This run uses the ASAP7 PDK with modified .lib files. The gates' delay, capacitance and power values were changed, so the results differ from those of the original ASAP7. The other PDK files (.lef, .gds, wire RC) are unchanged.

[src/rtl/probe_pkg.sv]
// Shared types for the probe synchronizer/trigger: FSM states, trigger modes, default bus width.
// Pure declarations: no latency, no flow control.
package probe_pkg;

    localparam int PROBE_W_DEFAULT = 21;

    typedef enum logic [1:0] {
        ST_IDLE    = 2'd0,
        ST_ARMED   = 2'd1,
        ST_FIRED   = 2'd2,
        ST_HOLDOFF = 2'd3
    } state_t;

    localparam logic [1:0] MODE_PATTERN = 2'd0;
    localparam logic [1:0] MODE_RISE    = 2'd1;
    localparam logic [1:0] MODE_FALL    = 2'd2;
    localparam logic [1:0] MODE_ANY     = 2'd3;

endpackage

[src/rtl/probe_sync_bit.sv]
// Single-bit synchronizer chain, STAGES flops deep, for one asynchronous probe line.
// Latency STAGES cycles; always accepts input, no backpressure.
module probe_sync_bit #(
    parameter int STAGES = 2
) (
    input  logic clk,
    input  logic rst,
    input  logic probe,
    output logic synced
);

    logic [STAGES-1:0] chain;

    always_ff @(posedge clk) begin
        if (rst) begin
            chain <= '0;
        end else begin
            chain <= {chain[STAGES-2:0], probe};
        end
    end

    assign synced = chain[STAGES-1];

endmodule

[src/rtl/probe_sync_trig.sv]
// Probe front end for the logic analyzer: synchronize, register, trigger FSM, decimation strobe.
// data_o lags probe_i by SYNC_STAGES+1 cycles with trig_o aligned to it; no backpressure.
module probe_sync_trig
    import probe_pkg::*;
#(
    parameter int PROBE_W     = PROBE_W_DEFAULT,
    parameter int SYNC_STAGES = 2,
    parameter int HOLD_W      = 16,
    parameter int DECIM_W     = 8
) (
    input  logic               clk_i,
    input  logic               rst_i,
    input  logic [PROBE_W-1:0] probe_i,
    input  logic               arm_i,
    input  logic               disarm_i,
    input  logic [1:0]         cfg_mode_i,
    input  logic [4:0]         cfg_sel_i,
    input  logic [PROBE_W-1:0] cfg_mask_i,
    input  logic [PROBE_W-1:0] cfg_value_i,
    input  logic [HOLD_W-1:0]  cfg_holdoff_i,
    input  logic               cfg_rearm_i,
    input  logic [DECIM_W-1:0] cfg_decim_i,
    output logic [PROBE_W-1:0] data_o,
    output logic               trig_o,
    output logic               sample_en_o,
    output logic [1:0]         state_o
);

    localparam logic [DECIM_W-1:0] DECIM_ONE = {{(DECIM_W-1){1'b0}}, 1'b1};
    localparam logic [HOLD_W-1:0]  HOLD_ONE  = {{(HOLD_W-1){1'b0}}, 1'b1};

    logic [PROBE_W-1:0] sync;
    state_t             state;
    logic [HOLD_W-1:0]  hold_cnt;
    logic [DECIM_W-1:0] decim_cnt;
    logic [DECIM_W-1:0] decim_nxt;
    logic               cur_bit;
    logic               prev_bit;
    logic               pat_now;
    logic               pat_prev;
    logic               cond;
    logic               fire;

    for (genvar i = 0; i < PROBE_W; i++) begin : g_sync
        probe_sync_bit #(
            .STAGES (SYNC_STAGES)
        ) u_sync (
            .clk    (clk_i),
            .rst    (rst_i),
            .probe  (probe_i[i]),
            .synced (sync[i])
        );
    end

    // data_o holds the previous synchronized sample, so it doubles as the edge reference
    always_ff @(posedge clk_i) begin
        if (rst_i) begin
            data_o <= '0;
        end else begin
            data_o <= sync;
        end
    end

    // Out-of-range selects leave both bits at 0, so no edge can ever be seen
    always_comb begin
        cur_bit  = 1'b0;
        prev_bit = 1'b0;
        for (int i = 0; i < PROBE_W; i++) begin
            if (int'(cfg_sel_i) == i) begin
                cur_bit  = sync[i];
                prev_bit = data_o[i];
            end
        end
    end

    assign pat_now  = ((sync & cfg_mask_i) == (cfg_value_i & cfg_mask_i));
    assign pat_prev = ((data_o & cfg_mask_i) == (cfg_value_i & cfg_mask_i));

    always_comb begin
        cond = 1'b0;
        case (cfg_mode_i)
            MODE_PATTERN: cond = pat_now && !pat_prev;
            MODE_RISE:    cond = cur_bit && !prev_bit;
            MODE_FALL:    cond = !cur_bit && prev_bit;
            MODE_ANY:     cond = cur_bit != prev_bit;
            default:      cond = 1'b0;
        endcase
    end

    assign fire = (state == ST_ARMED) && cond && !disarm_i;

    always_ff @(posedge clk_i) begin
        if (rst_i) begin
            state    <= ST_IDLE;
            hold_cnt <= '0;
            trig_o   <= 1'b0;
        end else begin
            trig_o <= fire;
            if (disarm_i) begin
                state <= ST_IDLE;
            end else begin
                case (state)
                    ST_IDLE: begin
                        if (arm_i) state <= ST_ARMED;
                    end
                    ST_ARMED: begin
                        if (cond) state <= ST_FIRED;
                    end
                    ST_FIRED: begin
                        state    <= ST_HOLDOFF;
                        hold_cnt <= cfg_holdoff_i;
                    end
                    ST_HOLDOFF: begin
                        if (hold_cnt == '0) begin
                            state <= cfg_rearm_i ? ST_ARMED : ST_IDLE;
                        end else begin
                            hold_cnt <= hold_cnt - HOLD_ONE;
                        end
                    end
                    default: state <= ST_IDLE;
                endcase
            end
        end
    end

    assign state_o = state;

    // >= rather than == so a shrunken period still wraps instead of running to overflow
    always_comb begin
        if (fire || (decim_cnt >= cfg_decim_i)) begin
            decim_nxt = '0;
        end else begin
            decim_nxt = decim_cnt + DECIM_ONE;
        end
    end

    always_ff @(posedge clk_i) begin
        if (rst_i) begin
            decim_cnt   <= '0;
            sample_en_o <= 1'b0;
        end else begin
            decim_cnt   <= decim_nxt;
            sample_en_o <= (decim_nxt == '0);
        end
    end

endmodule

[config.mk]
export PLATFORM = asap7
export DESIGN_NAME = probe_sync_trig
export DESIGN_NICKNAME = d
export VERILOG_FILES = /design/src/rtl/probe_pkg.sv /design/src/rtl/probe_sync_bit.sv /design/src/rtl/probe_sync_trig.sv
export SDC_FILE = /design/constraint.sdc
export NUM_CORES = 1
export LEC_CHECK = 0
export BUFFER_PORTS_ARGS = -buffer_cell BUFx2_ASAP7_75t_R
export CORE_ASPECT_RATIO = 0.8
export CORE_MARGIN = 1
export CORE_UTILIZATION = 55
export CORNER = WC
export CTS_CLUSTER_DIAMETER = 5
export DETAILED_ROUTE_END_ITERATION = 16
export PLACE_DENSITY_LB_ADDON = 0.2
export SYNTH_ARGS = -nofsm -noshare
export SYNTH_HDL_FRONTEND = slang
export SYNTH_SLANG_ARGS = --single-unit
export TNS_END_PERCENT = 50
export WC_NLDM_LIB_FILES = /design/modified/asap7sc7p5t_AO_RVT_SS_nldm_211120.lib /design/modified/asap7sc7p5t_INVBUF_RVT_SS_nldm_220122.lib /design/modified/asap7sc7p5t_OA_RVT_SS_nldm_211120.lib /design/modified/asap7sc7p5t_SIMPLE_RVT_SS_nldm_211120.lib /design/modified/asap7sc7p5t_SEQ_RVT_SS_nldm_220123.lib
[constraint.sdc]
# times in ps, capacitances in fF
create_clock -name clk_i -period 1000 [get_ports clk_i]
set_input_delay 50 -clock clk_i [delete_from_list [all_inputs] [get_ports clk_i]]
set_output_delay 50 -clock clk_i [all_outputs]
set_load 1 [all_outputs]
[asap7_excerpts/config.mk]
# Some lines of asap7/config.mk
# A value set with ?= is a default, which the design's own settings replace.
export DONT_USE_CELLS          = *x1p*_ASAP7* *xp*_ASAP7*
export DONT_USE_CELLS          += SDF* ICG*
export MIN_ROUTING_LAYER       ?= M2
export MIN_CLK_ROUTING_LAYER   ?= M4
export MAX_ROUTING_LAYER       ?= M7
[asap7_excerpts/tech.lef]
# Some lines of asap7/lef/asap7_tech_1x_201209.lef
LAYER M2
  TYPE ROUTING ;
  DIRECTION HORIZONTAL ;
  WIDTH 0.018 ;
  PITCH 0.045 0.036 ;
END M2
LAYER M3
  TYPE ROUTING ;
  DIRECTION VERTICAL ;
  PITCH 0.036 ;
  WIDTH 0.018 ;
END M3
LAYER M4
  TYPE ROUTING ;
  DIRECTION HORIZONTAL ;
  PITCH 0.048 ;
  WIDTH 0.024 ;
END M4
LAYER M5
  TYPE ROUTING ;
  DIRECTION VERTICAL ;
  PITCH 0.048 ;
  WIDTH 0.024 ;
END M5
LAYER M6
  TYPE ROUTING ;
  DIRECTION HORIZONTAL ;
  PITCH 0.064 ;
  WIDTH 0.032 ;
END M6
LAYER M7
  TYPE ROUTING ;
  DIRECTION VERTICAL ;
  PITCH 0.064 ;
  WIDTH 0.032 ;
  TYPE ROUTING ;
  DIRECTION VERTICAL ;
END M7
# Some lines of asap7/lef/asap7sc7p5t_28_R_1x_220121a.lef
SITE asap7sc7p5t
  CLASS CORE ;
  SIZE 0.054 BY 0.270 ;
END asap7sc7p5t
[asap7_excerpts/setRC.tcl]
# Some lines of asap7/setRC.tcl
# Resistance in kohm and capacitance in fF, per um of wire. Final timing uses extracted values instead.
set_layer_rc -layer M2 -resistance 4.62311E-02 -capacitance 1.84542E-01
set_layer_rc -layer M3 -resistance 3.63251E-02 -capacitance 1.53955E-01
set_layer_rc -layer M4 -resistance 2.03083E-02 -capacitance 1.89434E-01
set_layer_rc -layer M5 -resistance 1.93005E-02 -capacitance 1.71593E-01
set_layer_rc -layer M6 -resistance 1.18619E-02 -capacitance 1.76146E-01
set_layer_rc -layer M7 -resistance 1.25311E-02 -capacitance 1.47030E-01
set_wire_rc -signal -resistance 3.23151E-02 -capacitance 1.73323E-01
set_wire_rc -clock -resistance 5.13971E-02 -capacitance 1.44549E-01
[asap7_excerpts/modified/cells.lib]
/* modified .lib (not the original values) */
/* Excerpt of the modified library that the flow read. Cells: for some kinds of gate, the type with
   the most instances after synthesis of the first run. Some cells of the worst setup path after
   synthesis of the first run are included. Delay tables are given for some arcs of that path, cut
   to the rows and columns near its slews and loads. Of an arc's conditions, only those that set its
   delay on the path are kept. Further tables are examples, with their first few index points only.
   Units and nominal conditions, the same in each file, are given once. Other cells, attributes and
   tables are omitted. */
/* /design/modified/asap7sc7p5t_AO_RVT_SS_nldm_211120.lib (modified) */
library (asap7sc7p5t_AO_RVT_SS_nldm_211120) {
  delay_model : table_lookup;
  capacitive_load_unit (1,ff);
  leakage_power_unit : "1pW";
  time_unit : "1ps";
  voltage_unit : "1V";
  nom_voltage : 0.63;
  lu_table_template (delay_template_7x7_x1) {
    variable_1 : input_net_transition;
    variable_2 : total_output_net_capacitance;
  }
  cell (AO21x1_ASAP7_75t_R) {
    area : 0.08748;
    leakage_power () {
      value : 1515.79;
    }
    pin (Y) {
      direction : output;
      function : "(A1 * A2) + (B)";
      timing () {
        related_pin : "A1";
        timing_sense : positive_unate;
        timing_type : combinational;
        cell_rise (delay_template_7x7_x1) {
          index_1 ("5, 10");
          index_2 ("0.72, 1.44, 2.88");
          values ( \
            "22.8133, 27.6678, 36.6117", \
            "23.9807, 28.8381, 37.7807" \
          );
        }
      }
    }
    pin (A1) {
      direction : input;
      capacitance : 0.601972;
    }
    pin (A2) {
      direction : input;
      capacitance : 0.618055;
    }
    pin (B) {
      direction : input;
      capacitance : 0.619095;
    }
  }
}
/* /design/modified/asap7sc7p5t_INVBUF_RVT_SS_nldm_220122.lib (modified) */
library (asap7sc7p5t_INVBUF_RVT_SS_nldm_211120) {
  lu_table_template (delay_template_7x7_x1) {
    variable_1 : input_net_transition;
    variable_2 : total_output_net_capacitance;
  }
  cell (BUFx2_ASAP7_75t_R) {
    area : 0.0729;
    leakage_power () {
      value : 3243.75;
    }
    pin (Y) {
      direction : output;
      function : "A";
    }
    pin (A) {
      direction : input;
      capacitance : 0.653385;
    }
  }
  cell (BUFx6f_ASAP7_75t_R) {
    area : 0.1458;
    pin (Y) {
      direction : output;
      function : "A";
      timing () {
        related_pin : "A";
        timing_sense : positive_unate;
        timing_type : combinational;
        cell_fall (delay_template_7x7_x1) {
          index_1 ("20, 40");
          index_2 ("2.88, 5.76, 11.52");
          values ( \
            "14.9803, 16.7401, 19.6758", \
            "18.5582, 20.33, 23.2503" \
          );
        }
      }
    }
    pin (A) {
      direction : input;
      capacitance : 1.44382;
    }
  }
  cell (INVx1_ASAP7_75t_R) {
    area : 0.04374;
    leakage_power () {
      value : 1180.95;
    }
    pin (Y) {
      direction : output;
      function : "!A";
      timing () {
        related_pin : "A";
        timing_sense : negative_unate;
        timing_type : combinational;
        cell_rise (delay_template_7x7_x1) {
          index_1 ("5, 10, 20");
          index_2 ("0.72, 1.44");
          values ( \
            "5.36546, 7.89658", \
            "6.32097, 8.86955", \
            "8.2134, 10.8156" \
          );
        }
      }
    }
    pin (A) {
      direction : input;
      capacitance : 0.648218;
    }
  }
}
/* /design/modified/asap7sc7p5t_OA_RVT_SS_nldm_211120.lib (modified) */
library (asap7sc7p5t_OA_RVT_SS_nldm_211120) {
  lu_table_template (delay_template_7x7_x1) {
    variable_1 : input_net_transition;
    variable_2 : total_output_net_capacitance;
  }
  cell (OA21x2_ASAP7_75t_R) {
    area : 0.10206;
    leakage_power () {
      value : 3643.69;
    }
    pin (Y) {
      direction : output;
      function : "(A1 * B) + (A2 * B)";
      timing () {
        related_pin : "B";
        timing_sense : positive_unate;
        timing_type : combinational;
        when : "(A1 * !A2)";
        cell_fall (delay_template_7x7_x1) {
          index_1 ("5, 10");
          index_2 ("1.44, 2.88");
          values ( \
            "20.2068, 23.8425", \
            "21.5808, 25.2149" \
          );
        }
      }
    }
    pin (A1) {
      direction : input;
      capacitance : 0.528395;
    }
    pin (A2) {
      direction : input;
      capacitance : 0.559212;
    }
    pin (B) {
      direction : input;
      capacitance : 0.547556;
    }
  }
}
/* /design/modified/asap7sc7p5t_SIMPLE_RVT_SS_nldm_211120.lib (modified) */
library (asap7sc7p5t_SIMPLE_RVT_SS_nldm_211120) {
  lu_table_template (delay_template_7x7_x1) {
    variable_1 : input_net_transition;
    variable_2 : total_output_net_capacitance;
  }
  power_lut_template (power_template_7x7_x1) {
    variable_1 : input_transition_time;
    variable_2 : total_output_net_capacitance;
  }
  cell (AND2x2_ASAP7_75t_R) {
    area : 0.08748;
    leakage_power () {
      value : 2258.46;
    }
    pin (Y) {
      direction : output;
      function : "(A * B)";
    }
    pin (A) {
      direction : input;
      capacitance : 0.639919;
    }
    pin (B) {
      direction : input;
      capacitance : 0.701255;
    }
  }
  cell (AND5x2_ASAP7_75t_R) {
    area : 0.2916;
    pin (Y) {
      direction : output;
      function : "(A * B * C * D * E)";
      timing () {
        related_pin : "A";
        timing_sense : positive_unate;
        timing_type : combinational;
        cell_rise (delay_template_7x7_x1) {
          index_1 ("40, 80, 160");
          index_2 ("5.76, 11.52");
          values ( \
            "64.6525, 83.6516", \
            "73.3029, 92.3294", \
            "85.2974, 104.627" \
          );
        }
      }
    }
    pin (A) {
      direction : input;
      capacitance : 1.33106;
    }
    pin (B) {
      direction : input;
      capacitance : 1.2657;
    }
    pin (C) {
      direction : input;
      capacitance : 1.30461;
    }
    pin (D) {
      direction : input;
      capacitance : 1.26124;
    }
    pin (E) {
      direction : input;
      capacitance : 1.24134;
    }
  }
  cell (MAJx2_ASAP7_75t_R) {
    area : 0.13122;
    leakage_power () {
      value : 2448.49;
    }
    pin (Y) {
      direction : output;
      function : "(A * B) + (A * C) + (B * C)";
      timing () {
        related_pin : "A";
        timing_sense : positive_unate;
        timing_type : combinational;
        cell_rise (delay_template_7x7_x1) {
          index_1 ("5, 10");
          index_2 ("1.44, 2.88, 5.76");
          values ( \
            "21.5628, 25.5677, 32.5029", \
            "22.6001, 26.5938, 33.5375" \
          );
        }
      }
    }
    pin (A) {
      direction : input;
      capacitance : 0.644821;
    }
    pin (B) {
      direction : input;
      capacitance : 1.21363;
    }
    pin (C) {
      direction : input;
      capacitance : 1.02384;
    }
  }
  cell (NAND2x1_ASAP7_75t_R) {
    area : 0.08748;
    leakage_power () {
      value : 1948.01;
    }
    pin (Y) {
      direction : output;
      function : "(!A) + (!B)";
      timing () {
        related_pin : "A";
        timing_sense : negative_unate;
        timing_type : combinational;
        cell_rise (delay_template_7x7_x1) {
          index_1 ("5, 10, 20");
          index_2 ("0.72, 1.44");
          values ( \
            "12.3789, 16.3041", \
            "13.7386, 17.6975", \
            "16.6642, 20.5991" \
          );
        }
      }
    }
    pin (A) {
      direction : input;
      capacitance : 0.980393;
    }
    pin (B) {
      direction : input;
      capacitance : 0.979911;
    }
  }
  cell (NOR2x1_ASAP7_75t_R) {
    area : 0.08748;
    leakage_power () {
      value : 1690.66;
    }
    pin (Y) {
      direction : output;
      function : "(!A * !B)";
      internal_power () {
        related_pin : "B";
        rise_power (power_template_7x7_x1) {
          index_1 ("5, 10, 20");
          index_2 ("0.72, 1.44, 2.88");
          values ( \
            "0.225619, 0.228903, 0.230706", \
            "0.21957, 0.223509, 0.226804", \
            "0.21469, 0.217894, 0.222813" \
          );
        }
      }
    }
    pin (A) {
      direction : input;
      capacitance : 0.921401;
    }
    pin (B) {
      direction : input;
      capacitance : 0.936541;
    }
  }
  cell (NOR3x2_ASAP7_75t_R) {
    area : 0.2916;
    pin (Y) {
      direction : output;
      function : "(!A * !B * !C)";
      timing () {
        related_pin : "C";
        timing_sense : negative_unate;
        timing_type : combinational;
        cell_fall (delay_template_7x7_x1) {
          index_1 ("10, 20, 40");
          index_2 ("1.44, 2.88, 5.76");
          values ( \
            "14.183, 17.302, 23.2154", \
            "17.0114, 20.102, 26.0662", \
            "22.9966, 26.265, 32.3133" \
          );
        }
      }
    }
    pin (A) {
      direction : input;
      capacitance : 2.45337;
    }
    pin (B) {
      direction : input;
      capacitance : 2.38805;
    }
    pin (C) {
      direction : input;
      capacitance : 2.19541;
    }
  }
  cell (OR3x1_ASAP7_75t_R) {
    area : 0.08748;
    leakage_power () {
      value : 1922.78;
    }
    pin (Y) {
      direction : output;
      function : "(A) + (B) + (C)";
      timing () {
        related_pin : "A";
        timing_sense : positive_unate;
        timing_type : combinational;
        cell_rise (delay_template_7x7_x1) {
          index_1 ("5, 10, 20");
          index_2 ("0.72, 1.44, 2.88");
          values ( \
            "12.3205, 15.4417, 21.4227", \
            "13.4374, 16.574, 22.5831", \
            "15.6649, 18.7848, 24.7256" \
          );
        }
      }
    }
    pin (A) {
      direction : input;
      capacitance : 0.554671;
    }
    pin (B) {
      direction : input;
      capacitance : 0.516012;
    }
    pin (C) {
      direction : input;
      capacitance : 0.516538;
    }
  }
  cell (XNOR2x2_ASAP7_75t_R) {
    area : 0.16038;
    leakage_power () {
      value : 3476.76;
    }
    pin (Y) {
      direction : output;
      function : "(A * B) + (!A * !B)";
      timing () {
        related_pin : "A";
        timing_sense : positive_unate;
        timing_type : combinational;
        when : "B";
        cell_rise (delay_template_7x7_x1) {
          index_1 ("5, 10, 20");
          index_2 ("1.44, 2.88, 5.76");
          values ( \
            "20.9468, 24.8126, 31.4919", \
            "21.8161, 25.6833, 32.3632", \
            "23.5295, 27.3895, 34.0716" \
          );
        }
      }
      internal_power () {
        related_pin : "B";
        when : "!A";
        rise_power (power_template_7x7_x1) {
          index_1 ("5, 10");
          index_2 ("1.44, 2.88");
          values ( \
            "0.360565, 0.365709", \
            "0.357266, 0.362301" \
          );
        }
      }
    }
    pin (A) {
      direction : input;
      capacitance : 1.09165;
    }
    pin (B) {
      direction : input;
      capacitance : 1.03914;
    }
  }
}
/* /design/modified/asap7sc7p5t_SEQ_RVT_SS_nldm_220123.lib (modified) */
library (asap7sc7p5t_SEQ_RVT_SS_nldm_220123) {
  lu_table_template (delay_template_7x7) {
    variable_1 : input_net_transition;
    variable_2 : total_output_net_capacitance;
  }
  power_lut_template (passive_power_template_7x1) {
    variable_1 : input_transition_time;
  }
  cell (DFFHQNx1_ASAP7_75t_R) {
    area : 0.2916;
    leakage_power () {
      value : 5257.56;
    }
    pin (QN) {
      direction : output;
      function : "IQN";
      timing () {
        related_pin : "CLK";
        timing_sense : non_unate;
        timing_type : rising_edge;
        cell_rise (delay_template_7x7) {
          index_1 ("5, 10");
          index_2 ("5.76, 11.52, 23.04");
          values ( \
            "64.9932, 87.4126, 131.038", \
            "66.0576, 88.4788, 132.104" \
          );
        }
      }
    }
    pin (CLK) {
      direction : input;
      capacitance : 0.509167;
      internal_power () {
        when : "(!D * !QN)";
        fall_power (passive_power_template_7x1) {
          index_1 ("5, 10");
          values ( \
            "0.487406, 0.485135" \
          );
        }
      }
    }
    pin (D) {
      direction : input;
      capacitance : 0.598188;
    }
    ff (IQN,IQNN) {
      clocked_on : "CLK";
      next_state : "!D";
    }
  }
}
# results with the modified .lib
[Word level (Yosys, flattened, before mapping)]
Index checks and enable logic that the tools add are counted.
Word-level totals
  output and inout bits: 25
  word-level logic and storage cells: 137
  flip-flop bits (word level): 91
Operators by class
  $lt $le $gt $ge: 1
  equal/unequal tests: 33
  reduce and logical (&&, ||, !) cells: 19
  mux-type cells: 51
  bitwise gates (word level): 4
  $add $sub $neg: 2
Operator list (number)
  $eq 5x5->1 const B: 13
  $and 21x21->21: 3
  $mux 1: 43
  $eq 21x21->1: 2
  $pmux 16 s2: 1
  $eq 5x4->1 const B: 4
  $logic_not 16->1: 1
  $mux 16: 1
  $sub 16x1->16 const B: 1
  $eq 5x3->1 const B: 2
  $add 8x1->8 const B: 1
  $eq 2x2->1 const B: 4
  $ge 8x8->1: 1
  $logic_not 8->1: 1
  $mux 8: 1
  $ne 2x2->1 const B: 4
  $pmux 2 s4: 1
  $mux 2: 3
  $reduce_and 3->1: 2
  $eq 5x2->1 const B: 1
  $logic_and 1x1->1: 5
  $logic_not 5->1: 1
  $eq 2x1->1 const B: 2
  $logic_not 1->1: 4
  other kinds (7): 8

[Depth between registers and ports, before layout]
Gate-level depths: netlist of the first run.
  depth after elaboration: 30
  depth in mapped cells: 10

[By module]
A second synthesis of the first run with hierarchy kept.
Second synthesis, totals
  cells, all modules: 583
  area total of the unflattened synthesis: 72.871 µm²
Modules (own cells, without submodules)
  probe_sync_trig: area each 53.582 µm², times used 1, cells an instance 457, seq. area each 14.288 µm²
  probe_sync_bit: area each 0.919 µm², times used 21, cells an instance 6, seq. area each 0.583 µm²

[Worst setup path after synthesis of the first run]
No wires, ideal clock.
  path type: register -> register
  from: register hold_cnt[0]
  to: register hold_cnt[14]
  required time: 983.5 ps
  stages on the path, launching flop included: 10
  period minus slack after synthesis: 440.6 ps
  slack: 559.4 ps
  arrival: 424.1 ps
  cells stage by stage: DFFHQNx1 > AND5x2 > AND3x2 > AND4x2 > AND5x2 > NOR3x2 > BUFx6f > OA21x2 > OAI22x1 > AND2x2
Between the ends
  longest elaborated chain between the ends: 3
Ends and longest elaborated chain
  from (decl): line probe_sync_trig.sv:34  | logic [HOLD_W-1:0] hold_cnt;
  from (signal assigned): line probe_sync_trig.sv:111  | hold_cnt <= cfg_holdoff_i;
  from (signal assigned): line probe_sync_trig.sv:117  | hold_cnt <= hold_cnt - HOLD_ONE;
  $sub 16x1->16 / $logic_not 16->1 (equally long branches): line probe_sync_trig.sv:117, probe_sync_trig.sv:114
  $mux 16 / $ne 2x2->1 (equally long branches)
  $pmux 16 s2 / $reduce_and 3->1 (equally long branches)
Parallel ways exist; a longest one is shown, timed or not. The select of a mux whose other input is x is not followed.
A chain may end at the register's enable or synchronous reset.

[Final worst setup path of the first run]
  from: register hold_cnt[0]
  to: register hold_cnt[10]
Same word-level chain as after synthesis.

[Cells and area after synthesis of the first run, for the excerpt's cell types]
Instances and area
  DFFHQNx1: number 91, area 26.536 µm²
  NOR2x1: number 65, area 5.686 µm²
  INVx1: number 55, area 2.406 µm²
  AO21x1: number 40, area 3.499 µm²
  AND2x2: number 36, area 3.149 µm²
  OR3x1: number 26, area 2.274 µm²
  XNOR2x2: number 24, area 3.849 µm²
  BUFx2: number 22, area 1.604 µm²
  NAND2x1: number 16, area 1.400 µm²
  OA21x2: number 14, area 1.429 µm²
  AND5x2: number 2, area 0.583 µm²
  NOR3x2: number 1, area 0.292 µm²
  BUFx6f: number 1, area 0.146 µm²
  MAJx2: number 1, area 0.131 µm²
  other types (26): number 154, area 18.706 µm²
  all cells: number 548, area 71.690 µm²

[Worst setup path after synthesis of the first run, arc by arc]
No wires, ideal clock.
Start of the path
  path type: register -> register
  launch clock arrival: 0.0 ps
Arc by arc
  DFFHQNx1: pins CLK to QN, transitions rise to rise, input transition 0.0 ps, fanout 7, load capacitance 5.77 fF, cell delay 64.0 ps, output arrival 64.0 ps
  AND5x2: pins A to Y, transitions rise to rise, input transition 57.4 ps, fanout 6, load capacitance 3.84 fF, cell delay 62.1 ps, output arrival 126.1 ps
  AND3x2: pins B to Y, transitions rise to rise, input transition 39.2 ps, fanout 5, load capacitance 3.79 fF, cell delay 54.3 ps, output arrival 180.4 ps
  AND4x2: pins D to Y, transitions rise to rise, input transition 36.1 ps, fanout 5, load capacitance 4.39 fF, cell delay 66.0 ps, output arrival 246.4 ps
  AND5x2: pins E to Y, transitions rise to rise, input transition 43.5 ps, fanout 3, load capacitance 3.27 fF, cell delay 67.0 ps, output arrival 313.4 ps
  NOR3x2: pins C to Y, transitions rise to fall, input transition 35.3 ps, fanout 5, load capacitance 3.72 fF, cell delay 26.6 ps, output arrival 340.0 ps
  BUFx6f: pins A to Y, transitions fall to fall, input transition 29.5 ps, fanout 10, load capacitance 6.12 fF, cell delay 18.6 ps, output arrival 358.6 ps
  OA21x2: pins B to Y, transitions fall to fall, input transition 9.3 ps, fanout 1, load capacitance 0.92 fF, cell delay 20.1 ps, output arrival 378.7 ps
  OAI22x1: pins B1 to Y, transitions fall to rise, input transition 12.4 ps, fanout 1, load capacitance 0.70 fF, cell delay 15.7 ps, output arrival 394.4 ps
  AND2x2: pins B to Y, transitions rise to rise, input transition 28.7 ps, fanout 1, load capacitance 0.60 fF, cell delay 29.7 ps, output arrival 424.1 ps
End of the path
  arrival: 424.1 ps
  required time: 983.5 ps
  slack: 559.4 ps

# results with the modified .lib
==> results.cfg, run 1 <==
[status]
status = complete, no violations

[synth]
syn_nets = 647
yosys.area.top_type = DFFHQNx1
ys_types = 40
syn-cell-area_um2 = 71.69
synthCells = 548
ys.flop_type = DFFHQNx1
ys_seq_elements = 91
yosysTopAreaCellShare_pct = 37.01
synth_area_leaders = DFFHQNx1, NOR2x1, XNOR2x2, AO21x1, AND2x2
ys_warn_count = 1
async_reset_ff_share_pct = 0
ys_seq_area_share_pct = 37.01
syn_avg_cell_area_um2 = 0.1308

[sta]
fmax_ghz = 1.992
post-route-period-util_pct = 50.20
setup_slack_ps = 498.0
clock_skew_ps = 4.198
final.min_clock_period_ps = 502.0
drv_slew = 0
finalSetupViolCount = 0
hold_viol_final = 0
rsz0062_at_grt = false
relSlewSlack_pct = 34.58
fin_tns_setup_ps = 0
tightest_slew_ps = 209.3

[cts]
cts.sinks = 91
cts_buffers = 9
cts_hold_buf = 0
cts-root-buf = BUFx4
clkSlewWorstSetupHoldPaths_ps = 25
postCtsResizedCells = 0
htreeDepth = 3
clkLatencyLatePin_ps = 50
cts_tree = built
clk_path_buf_depth = 2
cts_setup_buffers = 0

[critical_path]
cp.arrival_ps = 538
crit_end = hold_cnt[10]$_SDFFE_PP0P_
crit_type = reg -> reg
worstSetupStartpointType = flop
regToRegEndpoint = hold_cnt[10]$_SDFFE_PP0P_
ff2ff_setup_slack_ps = 498
cp-end-kind = flop
crit_required_ps = 1036
reg2reg_depth = 7
startpoint = hold_cnt[0]$_SDFFE_PP0P_
rr_startpoint = hold_cnt[0]$_SDFFE_PP0P_
cp_max_fo = 23

[global_routing]
grt_pass1_vias = 5260
grt_pass1_wl_mm = 2.484
grt_usage_pct = 10.95
grt_max_degree = 43
gr-total-overflow = 0

[cells_and_area]
n_antenna_cell = 0
nNetsFinal = 759
fillers = 663
final_common_cell = BUFx2
area_growth_pct = 15.84
mostFrequentLayoutCells = BUFx2, DFFHQNx1, NOR2x1
drive_above_1_share_pct = 38.95

[pwr]
intPower_mw = 0.1483
power.share.switching_pct = 24.54
p_clk_share_pct = 33.1
p_leak_nw = 1411
seqPwrFrac_pct = 49.3
ir_drop_mv = 0.8149
power.density_mw_per_mm2 = 2388
p_switching_mw = 0.04866
p_comb_share_pct = 17.6

[floorplan]
dieArea_um2 = 180.3
fp-row-count = 37
ioPinCount = 124
dieWidth_um = 14.76
start_util_pct = 56.55
core_um2 = 126.8
die-height_um = 12.21

[min_path]
hp-class = in -> reg
worstHoldPathCells = 2

[routing]
routed_wl_mm = 1.608
drt-initial-drc-count = 179
wl_per_cell_um = 2.176
wl_m2_um = 598
drc = 0
vias = 5485
dr_wl_m3_um = 699
drtAntennaViolNets = 0
drt_pass1_iterations = 4
wl_m4_um = 209
vias_per_cell = 7.422

[placement]
hpwlAfterDp_mm = 1.280
place_ws_ps = 506.4
io_buffers = 123
routabilityCongestion = 0.6118

[run]
drv_cap = 0
## state kept, by name, indices dropped and copies added, names as in the netlist
register	count
sample_en_o	1
g_sync.u_sync.chain	42
data_o	21
decim_cnt	8
state_o	2
hold_cnt	16
trig_o	1
## worst min path at each step
stage	start	end	slack, ps
final	probe_i[0]	g_sync[0].u_sync.chain[0]$_SDFF_PP0_	23
after floorplan	g_sync[0].u_sync.chain[0]$_SDFF_PP0_	g_sync[0].u_sync.chain[1]$_SDFF_PP0_	43
after detailed placement	g_sync[9].u_sync.chain[0]$_SDFF_PP0_	g_sync[9].u_sync.chain[1]$_SDFF_PP0_	43
after global placement	g_sync[14].u_sync.chain[0]$_SDFF_PP0_	g_sync[14].u_sync.chain[1]$_SDFF_PP0_	43
after CTS	probe_i[18]	g_sync[18].u_sync.chain[0]$_SDFF_PP0_	22
after global routing	probe_i[4]	g_sync[4].u_sync.chain[0]$_SDFF_PP0_	20
## critical path, stage by stage, from the launching register on
cell and delay [ps]:
DFFHQNx1 72, AND5x2 66, AND3x2 60, AND4x2 70, AND5x2 69, NOR3x2 54, OA211x2 70, AOI211x1 21
## per-layer routing
| layer | global-route usage [%] | vias to the layer above | share of wire [%] |
|---|---|---|---|
| M7 | 0 | - | 0 |
| M6 | 0 | 0 | 0 |
| M5 | 4.832 | 0 | 6.3 |
| M4 | 4.310 | 101 | 13 |
| M3 | 19.53 | 433 | 43 |
| M2 | 25.53 | 2781 | 37 |
| M1 | - | 2170 | - |
## cell usage after synthesis (all sizes together) (3+ instances only)
cell	count
AO32	7
AO221	4
OAI21	7
XNOR2	24
OA22	8
AND3	15
NOR3	4
OA21	14
AOI21	18
OA211	4
AO21	40
AND5	7
AO22	11
NOR2	65
BUF	23
INV	55
OR3	26
NAND2	16
AND4	13
OR5	10
AND2	36
AO33	9
OA33	3
DFFHQN	91
OR2	8
OR4	14
XOR2	5
## power by group through the flow
stage          clock network, mW  registers (mW)  logic, mW
2_1_floorplan                  0           0.100     0.0228
3_3_place_gp                   0           0.101     0.0345
3_5_place_dp                   0           0.101     0.0347
4_1_cts                   0.0663          0.0977     0.0348
5_1_grt                   0.0689          0.0978     0.0360
6_report                  0.0656          0.0978     0.0350
## layout make-up
class                           instances  area, um^2  area share (%)
Clock inverter                          5      0.6415          0.7725
Multi-Input combinational cell        379       41.00           49.37
Inverter                               55       2.406           2.897
Timing Repair Buffer                  124       9.040           10.88
Tap cell                               74       2.158           2.598
Clock buffer                           11       1.268           1.527
Sequential cell                        91       26.54           31.95
## per-stage QoR
step	utilization, %	area, um^2	total power [mW]	hold slack, ps	instances
finish	65.51	83.05	0.1983	23.03	739
global route	65.51	83.05	0.2028	20.05	739
CTS	65.51	83.05	0.1989	21.98	739
detailed placement	64.00	81.14	0.1354	43.18	723
global placement	64.00	81.14	0.1351	42.94	723
floorplan	-	71.69	0.1227	42.67	548
## cell families (layout without fill, tap and decap cells)
family          after synthesis  after routing  share of synthesized area [%]
buf+inv                      78            195                          5.796
xor+xnor                     29             29                          6.488
compound gates              134            134                          21.82
simple gates                215            215                          28.70
fa+ha+maj                     1              1                         0.1830
flops                        91             91                          37.01
No activity file was read; power rests on OpenSTA's default activity.
==> run 2, diff against run 1 <==
- clock period: 1000 -> 480 ps (I/O delays scaled with it)
# results with the modified .lib
==> results.cfg, run 2 (synthesis results as in run 1) <==
[cells_and_area]
largest_register = g_sync.u_sync.chain
mostFrequentLayoutCells = BUFx2, DFFHQNx1, NOR2x1
final_area_um2 = 84.58
n_antenna_cell = 0
final_common_cell = BUFx2
reg.largest.list = g_sync.u_sync.chain (42), data_o (21), hold_cnt (16)
fillers = 678
regArea_um2 = 26.54
multi_input_area_um2 = 41.16
largest_reg_flops = 42
nNetsFinal = 785
drive_above_1_share_pct = 40.93
area_growth_pct = 17.98

[sta]
hold_viol_final = 0
final.min_clock_period_ps = 465.0
relSlewSlack_pct = 33.73
fmax_ghz = 2.151
clock_skew_ps = 4.047
tightest_slew_ps = 212.0
post-route-period-util_pct = 96.87
fin_tns_setup_ps = 0
rsz0062_at_grt = false
drv_slew = 0
finalSetupViolCount = 0

[global_routing]
grt_usage_pct = 11.22
use_m4_pct = 4.779
gr-total-overflow = 0
grt_max_degree = 36
grt_util_m2_pct = 25.80
grt_pass1_vias = 5424
top_usage_layer = M2
grt_pass1_wl_mm = 2.552
gr-usage-m3_pct = 20.74

[cts]
cts_buffers = 9
postCtsResizedCells = 0
cts.sinks = 91
cts-root-buf = BUFx4
cts_tree = built
clkSlewWorstSetupHoldPaths_ps = 23
clk_path_buf_depth = 2
clkLatencyLatePin_ps = 50
cts_setup_buffers = 0
htreeDepth = 3

[critical_path]
worstSetupStartpointType = flop
cpPeakStageDelay_ps = 73
cp-end-kind = flop
cp_common_cell = AND5x2
path_delay_family = simple AND/OR/NAND/NOR gates
slowest_stage = AND5x2
cp.arrival_ps = 500
ff2ff_setup_slack_ps = 15
crit_type = reg -> reg
crit_required_ps = 515
worst-path-buf-inv = 0
path_cells = AND5x2 -> AND3x2 -> AND4x2 -> AND5x2 -> NOR3x1 -> AO21x1 -> AOI21x1
cp_max_fo = 10

[routing]
vias = 5838
drc = 0
routed_wl_mm = 1.670
drt_pass1_iterations = 4
drtAntennaViolNets = 0
vias_per_cell = 7.651
drt-initial-drc-count = 249
wl_per_cell_um = 2.189

[placement]
dpl_cell_area_um2 = 81.43
io_buffers = 123
hpwlAfterDp_mm = 1.316
routabilityCongestion = 0.6101

[min_path]
hp-class = in -> reg

[floorplan]
die-height_um = 12.21
core_um2 = 126.8
fp-row-count = 37
ioPinCount = 124
dieArea_um2 = 180.3
dieWidth_um = 14.76
start_util_pct = 56.55

[pwr]
p_leak_nw = 1451
power.density_mw_per_mm2 = 4776
ir_drop_mv = 2.275

[status]
status = complete, no violations

[run]
drv_cap = 0
==> run 2: changes by cell type in the layout (fill, tap and decap cells not counted), sizes merged <==
cell     previous run  this run
NOR3                4         5
CKINVDC             1         0
BUF               135       159
==> run 2: power by group <==
group | total [mW] | switching [mW] | internal [mW]
logic | 0.0762 | 0.0285 | 0.0467
clock network | 0.124 | 0.0638 | 0.0605
registers | 0.203 | 0.00606 | 0.197
total | 0.404 | 0.0984 | 0.304
==> run 2: repair_timing <==
action	in CTS	in global routing
hold endpoints to repair	21	0
endpoints found under the setup margin	0	1
hold buffers	21	0
==> run 2: area by class of cell <==
| class | count | share of cell area [%] |
|---|---|---|
| timing repair buffer | 149 | 12.84 |
| clock buffer | 10 | 1.327 |
| sequential | 91 | 31.37 |
| tap | 74 | 2.551 |
| inverter | 55 | 2.844 |
| multi-input combinational | 380 | 48.66 |
| clock inverter | 4 | 0.3965 |
==> run 2: path summary, 6_finish.rpt <==
kind                                         start                               endpoint  cells after the start
min reg2reg  g_sync[20].u_sync.chain[0]$_SDFF_PP0_  g_sync[20].u_sync.chain[1]$_SDFF_PP0_                      1
max reg2reg               hold_cnt[3]$_SDFFE_PP0P_              hold_cnt[15]$_SDFFE_PP0P_                      7
min                              cfg_holdoff_i[15]              hold_cnt[15]$_SDFFE_PP0P_                      4
max                       hold_cnt[3]$_SDFFE_PP0P_              hold_cnt[15]$_SDFFE_PP0P_                      7
==> run 2: stage by stage <==
step                worst slack [ps]  total power [mW]  util (%)  cells  hold WS, ps
floorplan                      39.40            0.2545         -    548        37.57
global placement               21.33            0.2804     64.23    727        42.78
detailed placement             16.42            0.2810     64.23    727        43.22
CTS                            15.87            0.4046     66.59    762        5.657
global route                   2.795            0.4125     66.72    763        4.019
finish                         15.05            0.4039     66.72    763        6.037
==> run 2: metal layers <==
metal	up-vias	wire, um
M1	2222	-
M2	3015	616
M3	505	740
M4	96	225
M5	0	87
M6	0	0
M7	-	0
==> run 2: worst min-delay path, stage by stage <==
cell,delay (ps)
BUFx2,12
INVx1,5
OR4x1,15
AOI21x1,12
